`src/rtl/pipeline_hazard_ctrl.sv`:
```
// Stall/flush sequencer for the 5-stage MIPS pipeline: load-use bubbles, branch/jump
// flushes, data-memory wait freezes, and saturating stall/flush performance counters.
module pipeline_hazard_ctrl #(
  parameter int LU_STALLS = 1,
  parameter int WAIT_MAX  = 15,
  parameter int CNT_W     = 16
) (
  input  logic             clk,
  input  logic             reset_n,
  input  logic [5:0]       id_opcode,
  input  logic [4:0]       id_rs,
  input  logic [4:0]       id_rt,
  input  logic             ex_memread,
  input  logic [4:0]       ex_rt,
  input  logic             branch_taken_mem,
  input  logic             jump_id,
  input  logic             mem_access,
  input  logic             dmem_ready,
  output logic             pc_write,
  output logic             ifid_write,
  output logic             ifid_flush,
  output logic             ctrl_enable,
  output logic             idex_write,
  output logic             exmem_write,
  output logic             exmem_flush,
  output logic             memwb_bubble,
  output logic             mem_timeout,
  output logic [CNT_W-1:0] stall_cycles,
  output logic [CNT_W-1:0] flush_count
);

  typedef enum logic [1:0] {
    RUN      = 2'd0,
    LU_STALL = 2'd1,
    MEM_WAIT = 2'd2
  } state_t;

  localparam logic [2:0] LU_RELOAD  = 3'(LU_STALLS - 1);
  localparam logic [7:0] WAIT_LIMIT = 8'(WAIT_MAX);

  state_t           r_state;
  logic [2:0]       r_luCnt;
  logic [7:0]       r_waitCnt;
  logic             r_memTimeout;
  logic [CNT_W-1:0] r_stallCycles;
  logic [CNT_W-1:0] r_flushCount;

  state_t     w_next;
  logic [2:0] w_luNext;
  logic [7:0] w_waitNext;
  logic       w_usesRt;
  logic       w_luHazard;
  logic       w_memStall;
  logic       w_flushEvt;
  logic       w_pcWrite;
  logic       w_ifidWrite;
  logic       w_ifidFlush;
  logic       w_ctrlEnable;
  logic       w_idexWrite;
  logic       w_exmemWrite;
  logic       w_exmemFlush;
  logic       w_memwbBubble;

  assign w_usesRt   = (id_opcode == 6'b000000) || (id_opcode == 6'b101011) ||
                      (id_opcode == 6'b000100);
  assign w_luHazard = ex_memread && (ex_rt != 5'd0) &&
                      ((ex_rt == id_rs) || (w_usesRt && (ex_rt == id_rt)));
  assign w_memStall = mem_access && !dmem_ready;

  // Priority: memory freeze, then taken branch, then owed/new load-use bubble, then jump.
  always_comb begin
    w_pcWrite     = 1'b1;
    w_ifidWrite   = 1'b1;
    w_ifidFlush   = 1'b0;
    w_ctrlEnable  = 1'b1;
    w_idexWrite   = 1'b1;
    w_exmemWrite  = 1'b1;
    w_exmemFlush  = 1'b0;
    w_memwbBubble = 1'b0;
    w_flushEvt    = 1'b0;
    w_next        = r_state;
    w_luNext      = r_luCnt;
    w_waitNext    = r_waitCnt;
    if (w_memStall) begin
      w_pcWrite     = 1'b0;
      w_ifidWrite   = 1'b0;
      w_idexWrite   = 1'b0;
      w_exmemWrite  = 1'b0;
      w_memwbBubble = 1'b1;
      w_next        = MEM_WAIT;
      if (r_state == MEM_WAIT)
        w_waitNext = (r_waitCnt == 8'd255) ? 8'd255 : r_waitCnt + 8'd1;
      else
        w_waitNext = 8'd1;
    end else begin
      w_waitNext = 8'd0;
      if (branch_taken_mem) begin
        w_ifidFlush  = 1'b1;
        w_ctrlEnable = 1'b0;
        w_exmemFlush = 1'b1;
        w_flushEvt   = 1'b1;
        w_luNext     = 3'd0;
        w_next       = RUN;
      end else if (r_state == LU_STALL) begin
        w_pcWrite    = 1'b0;
        w_ifidWrite  = 1'b0;
        w_ctrlEnable = 1'b0;
        w_luNext     = r_luCnt - 3'd1;
        w_next       = (r_luCnt == 3'd1) ? RUN : LU_STALL;
      end else begin
        // RUN, or the release cycle out of MEM_WAIT resuming any owed bubbles.
        w_next = (r_luCnt != 3'd0) ? LU_STALL : RUN;
        if (w_luHazard) begin
          w_pcWrite    = 1'b0;
          w_ifidWrite  = 1'b0;
          w_ctrlEnable = 1'b0;
          if ((r_luCnt == 3'd0) && (LU_STALLS > 1)) begin
            w_luNext = LU_RELOAD;
            w_next   = LU_STALL;
          end
        end else if (jump_id) begin
          w_ifidFlush = 1'b1;
          w_flushEvt  = 1'b1;
        end
      end
    end
  end

  always_ff @(posedge clk or negedge reset_n) begin
    if (!reset_n) begin
      r_state       <= RUN;
      r_luCnt       <= 3'd0;
      r_waitCnt     <= 8'd0;
      r_memTimeout  <= 1'b0;
      r_stallCycles <= '0;
      r_flushCount  <= '0;
    end else begin
      r_state   <= w_next;
      r_luCnt   <= w_luNext;
      r_waitCnt <= w_waitNext;
      if (w_memStall && (w_waitNext == WAIT_LIMIT))
        r_memTimeout <= 1'b1;
      if (!w_pcWrite && (r_stallCycles != {CNT_W{1'b1}}))
        r_stallCycles <= r_stallCycles + CNT_W'(1);
      if (w_flushEvt && (r_flushCount != {CNT_W{1'b1}}))
        r_flushCount <= r_flushCount + CNT_W'(1);
    end
  end

  // Every combinational output is held low while reset is asserted.
  assign pc_write     = reset_n & w_pcWrite;
  assign ifid_write   = reset_n & w_ifidWrite;
  assign ifid_flush   = reset_n & w_ifidFlush;
  assign ctrl_enable  = reset_n & w_ctrlEnable;
  assign idex_write   = reset_n & w_idexWrite;
  assign exmem_write  = reset_n & w_exmemWrite;
  assign exmem_flush  = reset_n & w_exmemFlush;
  assign memwb_bubble = reset_n & w_memwbBubble;
  assign mem_timeout  = r_memTimeout;
  assign stall_cycles = r_stallCycles;
  assign flush_count  = r_flushCount;

endmodule

```
`config.mk`:
```
export PLATFORM = asap7
export DESIGN_NAME = pipeline_hazard_ctrl
export DESIGN_NICKNAME = d
export VERILOG_FILES = /design/src/rtl/pipeline_hazard_ctrl.sv
export SDC_FILE = /design/constraint.sdc
export NUM_CORES = 1
export LEC_CHECK = 0
export ABC_AREA = 1
export BUFFER_PORTS_ARGS = -buffer_cell BUFx2_ASAP7_75t_R
export CORE_MARGIN = 1
export CORE_UTILIZATION = 50
export CORNER = BC
export DETAILED_ROUTE_END_ITERATION = 7
export HOLD_SLACK_MARGIN = 6.0
export PLACE_DENSITY = 0.73
export SYNTH_ARGS = -nofsm -noshare
export SYNTH_HDL_FRONTEND = slang
export SYNTH_SLANG_ARGS = --single-unit
```
`constraint.sdc`:
```
# times in ps, capacitances in fF
create_clock -name clk -period 508 [get_ports clk]
set_clock_uncertainty 20 [all_clocks]
set_input_delay 50.8 -clock clk [delete_from_list [all_inputs] [get_ports clk]]
set_output_delay 50.8 -clock clk [all_outputs]
set_load 2 [all_outputs]
```
==> run metrics, run 1 <==
# hold bufs at CTS=0; worst skew pair latency=41 ps; DRC=0; Antenna Nets Post-Route=0; die area=153 µm²; dpl cells=562; # H-tree levels=2; Synth top area share=32.4%; CTS tree=built; Avg Inst Size Synth=0.140 µm²; busiest grt layer=M2; Seq/Total Area, Yosys=around a third; period utilization=66.5%; NumNets Final=522; first-pass GRT wire length=approximately 1.5 mm; initial core utilization=50.9%; CP required=437 ps; Ports=69; core area=~110 µm²; total global routing overflow=0; Placer Congestion=0.549; Resized Gates After CTS=0; final WL=877 µm; CTS root buffer=BUFx2; Area Growth Syn to Fin=15.4%; DRT Pass-1 Iters=3; min-delay worst type=in -> reg; top post-synthesis cells by area=DFFASRHQNx1 (32%), XOR2x2 (9.5%), NOR2x1 (8.3%), OAI21x1 (8.2%), NOR3x1 (5.7%); Synth Cell Area=53.9 µm²; Pwr per Cell Area=9440 nW/µm²; M4 Use GR=3.00%; Post-CTS Setup Bufs=0; Pins Over Slew Limit=0; die height=approximately 12 µm; fraction of layout cells with a size suffix above 1=30.5%; Total Neg Setup Slack=0 ps; number of clock sinks=46; row count=38; Hold Violations, Final=0; Pleak=around 32 nW; Max Cap Violations=0; cts bufs inserted=5; Synth Flop Type=DFFASRHQNx1; register bit total from synthesis=46; Setup CP Type=reg -> out; Synth async-reset ratio=100%; most instantiated cells after synthesis=INVx1 (68), NOR2x1 (51), DFFASRHQNx1 (46), OAI21x1 (38), XOR2x2 (32); DIE WIDTH=roughly 12 µm; setup violators final=0; DP HPWL=717 µm; largest net degree at the start of global routing=50; Mapped Cells=386; fin crit period=338 ps; port bufs=68; vias per cell=6.05; Max clock buf depth=2; outcome=complete, no violations; RSZ-0062 raised after global routing=no; WL/cell=1.54 µm; Fmax achieved=2.96 GHz; GRT Overall Usage=7.38%; initial DRC count=69; Ant. Diodes=0; Clock Pin Slew Worst Setup and Hold Paths=roughly 31 ps; Synth area leader=DFFASRHQNx1; Worst EP arrival=267 ps; Worst Tran Pin Value=165 ps; Max-slew headroom=48.4%; post-route insts no fill=between 500 and 600; Vias=3,457; crit path max fanout=17; most common cell in the netlist=INVx1; M2 usage=between 10% and 20%; VDD IR max=around 4200 µV; number of warnings issued by yosys=1; crit end category=output port; Unique masters post-synth=31; vias in the first global route=between 3,000 and 4,000; global-route track usage on M3=15.2%; Worst setup SP type=register
layer usage:
layer,routed length (µm),up-vias
M7,0,-
M6,0,0
M5,34,0
M4,74,39
M3,437,153
M2,330,1906
M1,-,1359
cell families (layout without fill, tap and decap cells):
family | count (synthesis) | after routing | share of synthesized area (%)
flops | 46 | 46 | 32.4
compound gates | 76 | 76 | 16.1
simple gates | 134 | 134 | 29.2
xor+xnor | 43 | 43 | 12.9
buf+inv | 86 | 150 | 9.39
other cells | 1 | 46 | 0.0812
layout by cell type (no fill, tap or decap):
cell type,n
AND2x2,9
AND3x1,8
AO21x1,7
AOI21x1,23
AOI22x1,2
BUFx12,1
BUFx2,75
BUFx8,1
DFFASRHQNx1,46
INVx1,68
INVx2,4
INVx3,1
NAND2x1,21
NAND2x2,2
NAND3x1,10
NAND3x2,3
NOR2x1,51
NOR2x2,2
NOR3x1,19
NOR3x2,5
OA211x2,2
OA21x2,4
OAI21x1,38
OR2x2,1
OR4x1,3
TIEHIx1,46
XNOR2x2,9
XOR2x1,2
XOR2x2,32
state kept, by name, summed over array words and instances, names as in the netlist:
name          cells
flush_count      16
r_waitCnt         8
mem_timeout       1
stall_cycles     16
r_luCnt           3
r_state           2
cell type report:
type,count,area (µm²)
Clock buffer,8,0.846
Fill cell,581,43.7
Inverter,73,3.28
Multi-Input combinational cell,253,31.3
Sequential cell,46,17.4
Tap cell,76,2.22
Tie cell,46,2.01
Timing Repair Buffer,69,5.03
worst max-delay path: stages (launching register included):
cell	delay, ps
DFFASRHQNx1	44
INVx1	11
NOR2x1	15
NOR2x1	16
INVx1	11
AOI21x1	12
OAI21x1	73
NOR2x1	18
BUFx2	21
stage by stage:
| step | instance area, µm² | total power, mW | setup WS [ps] | hold WS, ps | utilization (%) |
|---|---|---|---|---|---|
| floorplan | 55.8 | 0.463 | 243 | 13.9 | - |
| detailed placement | 61.2 | 0.510 | 180 | 17.9 | 57.9 |
| global placement | 61.2 | 0.506 | 182 | 17.1 | 57.9 |
| global route | 62.2 | 0.610 | 155 | 10.0 | 58.7 |
| finish | 62.2 | 0.587 | 170 | 12.2 | 58.7 |
| CTS | 62.1 | 0.590 | 170 | 6.49 | 58.7 |
where the power goes:
| part | switching [mW] | internal, mW |
|---|---|---|
| sequential | 0.0388 | 0.150 |
| clock | 0.0436 | 0.0381 |
| combinational | 0.177 | 0.139 |
worst paths after layout:
check                          startpoint              end  slack (ps)  cells after the start
max                            r_state[1]       ifid_flush         170                      8
min                            dmem_ready       r_state[1]          12                      3
max reg2reg                flush_count[0]   flush_count[9]         219                      8
min reg2reg                   mem_timeout      mem_timeout          18                      1
max in group asynchronous         reset_n       r_state[0]         416                      1
min in group asynchronous         reset_n  flush_count[10]          14                      1
Power figures use the tool's default switching activity.
==> run 2: changes to the inputs <==
==> constraint.sdc (replaced) <==
# times in ps, capacitances in fF
create_clock -name clk -period 330 [get_ports clk]
set_clock_uncertainty 20 [all_clocks]
set_input_delay 33 -clock clk [delete_from_list [all_inputs] [get_ports clk]]
set_output_delay 33 -clock clk [all_outputs]
set_load 2 [all_outputs]
==> run metrics, run 2 (synthesis results as in run 1) <==
row count=38 (unchanged); Total Neg Setup Slack=0 ps (unchanged); DIE WIDTH=12.4 µm (unchanged); GRT Overall Usage=7.98% (+0.60 points); Ports=69 (unchanged); NumNets Final=533 (+2.1%); Max clock buf depth=2 (unchanged); wl on M2=350 µm (+6.1%); port bufs=68 (unchanged); routed length on M3=457 µm (+4.6%); first-pass GRT wire length=1.60 mm (+7.4%); crit path max fanout=11 (-6); vias per cell=5.98 (-1.3%); VDD IR max=5720 µV (+35%); period utilization=around 84%; dpl cells=567 (+0.89%); Pleak=32.8 nW (+1.2%); Max Cap Violations=0 (unchanged); fraction of layout cells with a size suffix above 1=32.0% (+1.5 points); most frequent cells in the layout=BUFx2 (82), INVx1 (68), NOR2x1 (51); Routed M4 length=77 µm (+4.1%); Pwr per Cell Area=14,000 nW/µm² (+49%); initial core utilization=50.9% (unchanged); post-route cell area=62.8 µm² (+0.99%); Post-CTS Setup Bufs=0 (unchanged); # H-tree levels=2 (unchanged); Area Growth Syn to Fin=16.5%; Post-DP Area=61.7 µm² (+0.71%); die height=12.4 µm (unchanged); Placer Congestion=0.567 (+3.4%); DP HPWL=737 µm (+2.8%); initial DRC count=69 (unchanged); Pwr Total=881 µW (+50%); Fmax achieved=3.59 GHz; CTS tree=built; Worst setup SP type=register; number of clock sinks=46 (unchanged); Antenna Nets Post-Route=0 (unchanged); Max-slew headroom=60.0% (+12 points); fin crit period=278 ps; min-delay worst type=in -> reg; die area=153 µm² (unchanged); setup violators final=0 (unchanged); CP required=340 ps (-97 ps); crit end category=register; largest net degree at the start of global routing=38 (-24%); outcome=complete, no violations; Setup CP Type=reg -> reg; Ant. Diodes=0 (unchanged); core area=106 µm² (unchanged); Pins Over Slew Limit=0 (unchanged); Hold Violations, Final=0 (unchanged); total global routing overflow=0 (unchanged); worst skew pair latency=42 ps (about the same); Resized Gates After CTS=0 (unchanged); Worst Tran Pin Value=128 ps (-37.1 ps); post-route insts no fill=582 (+1.9%); cts bufs inserted=5 (unchanged); DRC=0 (unchanged); final WL=926 µm (+5.6%); fill cell count=592 (+1.9%); vias in the first global route=3,579 (+5.2%); fin util=59.3% (+0.58 points); Worst EP arrival=288 ps (+21 ps); WL/cell=1.59 µm (+3.6%); RSZ-0062 raised after global routing=no; Clock Pin Slew Worst Setup and Hold Paths=32 ps (about the same); Vias=3,478 (+0.61%); DRT Pass-1 Iters=2 (-1); CTS root buffer=BUFx2; commonest non-fill, non-tap cell in the layout=BUFx2
run 2: cell count changes in the layout (fill, tap and decap cells not counted):
cell    delta
BUFx3      +5
BUFx12     -1
BUFx2      +7
BUFx8      -1
INVx3      +1
run 2: where the power goes:
| group | internal (mW) | total (mW) | switching (mW) | leakage [nW] |
|---|---|---|---|---|
| clock network | 0.0300 | 0.0992 | 0.0691 | 0.353 |
| logic | 0.217 | 0.491 | 0.273 | 27.3 |
| registers | 0.230 | 0.291 | 0.0606 | 5.12 |
| total | 0.478 | 0.881 | 0.403 | 32.8 |
run 2: final cells by class:
class	instances	area, µm²	share of cell area (%)
clock buffers	7	0.510	0.813
clock inverters	1	0.0729	0.116
inverters	73	3.28	5.23
multi-input cells	253	31.3	49.9
flip-flops and latches	46	17.4	27.8
well taps	76	2.22	3.53
tie cells	46	2.01	3.21
repair buffers	80	5.90	9.41
run 2: timing repair:
action,in CTS,in global routing
endpoints found under the hold margin,13,0
hold buffers,7,0
endpoints found under the setup margin,0,0
run 2: worst paths after layout:
path / startpoint / to / slack, ps / cells after the start
setup / recovery: stall_cycles[0] / stall_cycles[6] / 52 / 9
min in group asynchronous: reset_n / flush_count[0] / 9 / 4
hold / removal: dmem_ready / r_waitCnt[6] / 7 / 4
setup reg to reg: stall_cycles[0] / stall_cycles[6] / 52 / 9
hold reg to reg: mem_timeout / mem_timeout / 17 / 1
max in group asynchronous: reset_n / stall_cycles[1] / 242 / 4
run 2: metrics by stage:
step	worst slack, ps	hold slack (ps)
6_report	51.8	6.76
2_1_floorplan	85.0	-3.90
5_1_grt	40.6	6.52
3_3_place_gp	58.5	16.9
4_1_cts	51.6	7.57
3_5_place_dp	54.2	17.4
run 2: layer usage:
layer / GRT usage [%] / part of all wire [%]
M7: 0 / 0
M6: 0 / 0
M5: 2.64 / 4.3
M4: 2.95 / 8.3
M3: 16.0 / 49
M2: 17.5 / 38
run 2: critical path: stages (launching register included):
cell	delay, ps
DFFASRHQNx1	62
NOR3x2	23
NAND3x2	20
NOR3x2	19
NAND2x2	18
NOR2x2	11
NAND2x2	12
OAI21x1	36
BUFx3	32
OAI21x1	11
==> run 3: changes to the inputs <==
--- a/config.mk
+++ b/config.mk
@@ -12,7 +12,7 @@
 export CORNER = BC
 export DETAILED_ROUTE_END_ITERATION = 7
 export HOLD_SLACK_MARGIN = 6.0
-export PLACE_DENSITY = 0.73
+export PLACE_DENSITY = 0.76
 export SYNTH_ARGS = -nofsm -noshare
 export SYNTH_HDL_FRONTEND = slang
 export SYNTH_SLANG_ARGS = --single-unit
==> constraint.sdc (replaced) <==
# times in ps, capacitances in fF
create_clock -name clk -period 250 [get_ports clk]
set_clock_uncertainty 20 [all_clocks]
set_input_delay 25 -clock clk [delete_from_list [all_inputs] [get_ports clk]]
set_output_delay 25 -clock clk [all_outputs]
set_load 2 [all_outputs]
==> run metrics, run 3 (synthesis results as in run 1) <==
worst reg2reg endpoint=stall_cycles[13]; VDD IR max=8650 µV (+51%); Worst EP arrival=249 ps (-39 ps); outcome=complete, no violations; vias per cell=6.02 (+0.74%); worst skew pair latency=43 ps (about the same); Total Neg Setup Slack=0 ps (unchanged); slack of the critical path=10.5 ps (-41.3 ps); fill cell count=601 (+1.5%); total global routing overflow=0 (unchanged); DRC=0 (unchanged); Pins Over Slew Limit=0 (unchanged); Placer Congestion=0.546 (-3.9%); GRT Overall Usage=7.89% (-0.092 points); number of clock sinks=46 (unchanged); hold_ws=7.00 ps (+0.235 ps); Post-DP Area=62.5 µm² (+1.4%); period utilization=95.8% (+11 points); area occupied by registers=17.4 µm² (unchanged); Pwr per Cell Area=19,300 nW/µm² (+38%); Worst setup SP type=register; commonest non-fill, non-tap cell in the layout=BUFx2; worst-case setup slack after placement=8.39 ps (-45.8 ps); Slowest Stage Delay on Critical Path=54 ps (-8 ps); Fmax achieved=4.18 GHz (+16%); WL/cell=1.56 µm (-1.7%); Worst setup endpoint=stall_cycles[13]; largest net degree at the start of global routing=47 (+24%); CTS root buffer=BUFx2; Resized Gates After CTS=0 (unchanged); Ports=69 (unchanged); vias in the first global route=3,555 (-0.67%); Worst Tran Pin Value=101 ps (-27.0 ps); CTS tree=built; Ant. Diodes=0 (unchanged); Max clock buf depth=2 (unchanged); initial DRC count=51 (-26%); Slowest cell on crit path=DFFASRHQNx1; Area Growth Syn to Fin=19.8%; Setup CP Type=reg -> reg; Reg2Reg Setup Slack=11 ps (-41 ps); cts bufs inserted=5 (unchanged); multi-input combinational cell area=31.3 µm² (unchanged); core area=106 µm² (unchanged); Max Cap Violations=0 (unchanged); crit end category=register; Max-slew headroom=68.4% (+8.4 points); # H-tree levels=2 (unchanged); min-delay worst type=in -> async; Antenna Nets Post-Route=0 (unchanged); fin util=61.0% (+1.7 points); die height=12.4 µm (unchanged); worst reg2reg path depth=9 (unchanged); RR Startpoint=stall_cycles[0]; port bufs=68 (unchanged); initial core utilization=50.9% (unchanged); CP required=260 ps (-80 ps); fin crit period=239 ps (-38.7 ps); post-route cell area=64.5 µm² (+2.8%); most frequent cells in the layout=BUFx2 (81), INVx1 (68), NOR2x1 (51); row count=38 (unchanged); Clock Pin Slew Worst Setup and Hold Paths=31 ps (about the same); Hold Violations, Final=0 (unchanged); setup violators final=0 (unchanged); DP HPWL=744 µm (+1.0%); Crit. Startpoint=stall_cycles[0]; NumNets Final=547 (+2.6%); Pleak=34.6 nW (+5.4%); DRT Pass-1 Iters=4 (+2); crit path max fanout=10 (-1); DIE WIDTH=12.4 µm (unchanged); crit path cell chain=NOR3x2 > NAND3x2 > NOR3x2 > NAND2x2 > NOR2x2 > NAND2x2 > OAI21x1 > BUFx6f > OAI21x1; final WL=932 µm (+0.65%); first-pass GRT wire length=1.57 mm (-1.9%); fraction of layout cells with a size suffix above 1=33.8% (+1.8 points); die area=153 µm² (unchanged); RSZ-0062 raised after global routing=no; Vias=3,588 (+3.2%)
[run 3: what timing repair did]
item,in CTS,in global routing
setup buffers,0,6
endpoints found under the hold margin,54,1
hold buffers,7,1
setup endpoints to repair,0,16
[run 3: final cells by class]
cell class | count | area share, %
tie cells | 46 | 3.12
well taps | 76 | 3.43
clock inverters | 1 | 0.113
multi-input cells | 253 | 48.6
flip-flops and latches | 46 | 27.0
repair buffers | 94 | 11.4
inverters | 73 | 5.08
clock buffers | 7 | 1.29
[run 3: power breakdown]
| group | internal (mW) | total [mW] | switching [mW] |
|---|---|---|---|
| registers | 0.304 | 0.373 | 0.0689 |
| logic | 0.316 | 0.698 | 0.382 |
| clock network | 0.0839 | 0.177 | 0.0935 |
[run 3: worst min path at each step]
stage,start,end,depth (start not counted)
floorplan,reset_n,flush_count[0],0
global placement,mem_timeout,mem_timeout,1
detailed placement,mem_timeout,mem_timeout,1
finish,reset_n,r_luCnt[0],3
global route,jump_id,flush_count[0],6
CTS,branch_taken_mem,r_luCnt[0],5
[run 3: routing by layer]
metal  wire length [µm]  up-vias  global-route usage (%)  share of wire, %
M7                    0        -                       0                 0
M6                    0        0                       0                 0
M5                   40        0                    2.83               4.3
M4                  100       40                    2.82                11
M3                  464      201                    15.9                50
M2                  326     1937                    17.1                35
M1                    -     1410                       -                 -
[run 3: per-stage QoR]
stage	instances	power, mW
after global routing	596	1.30
final	596	1.25
after floorplan	431	0.941
after detailed placement	574	1.06
after global placement	574	1.05
after CTS	589	1.24
[run 3: worst max-delay path: cells and delay by family, from the launching register on]
| family | cells | cell delay (ps) |
|---|---|---|
| and+or+nand+nor | 6 | 100 |
| DFF | 1 | 54 |
| AOI/OAI and AO/OA | 2 | 26 |
| buffers and inverters | 1 | 22 |
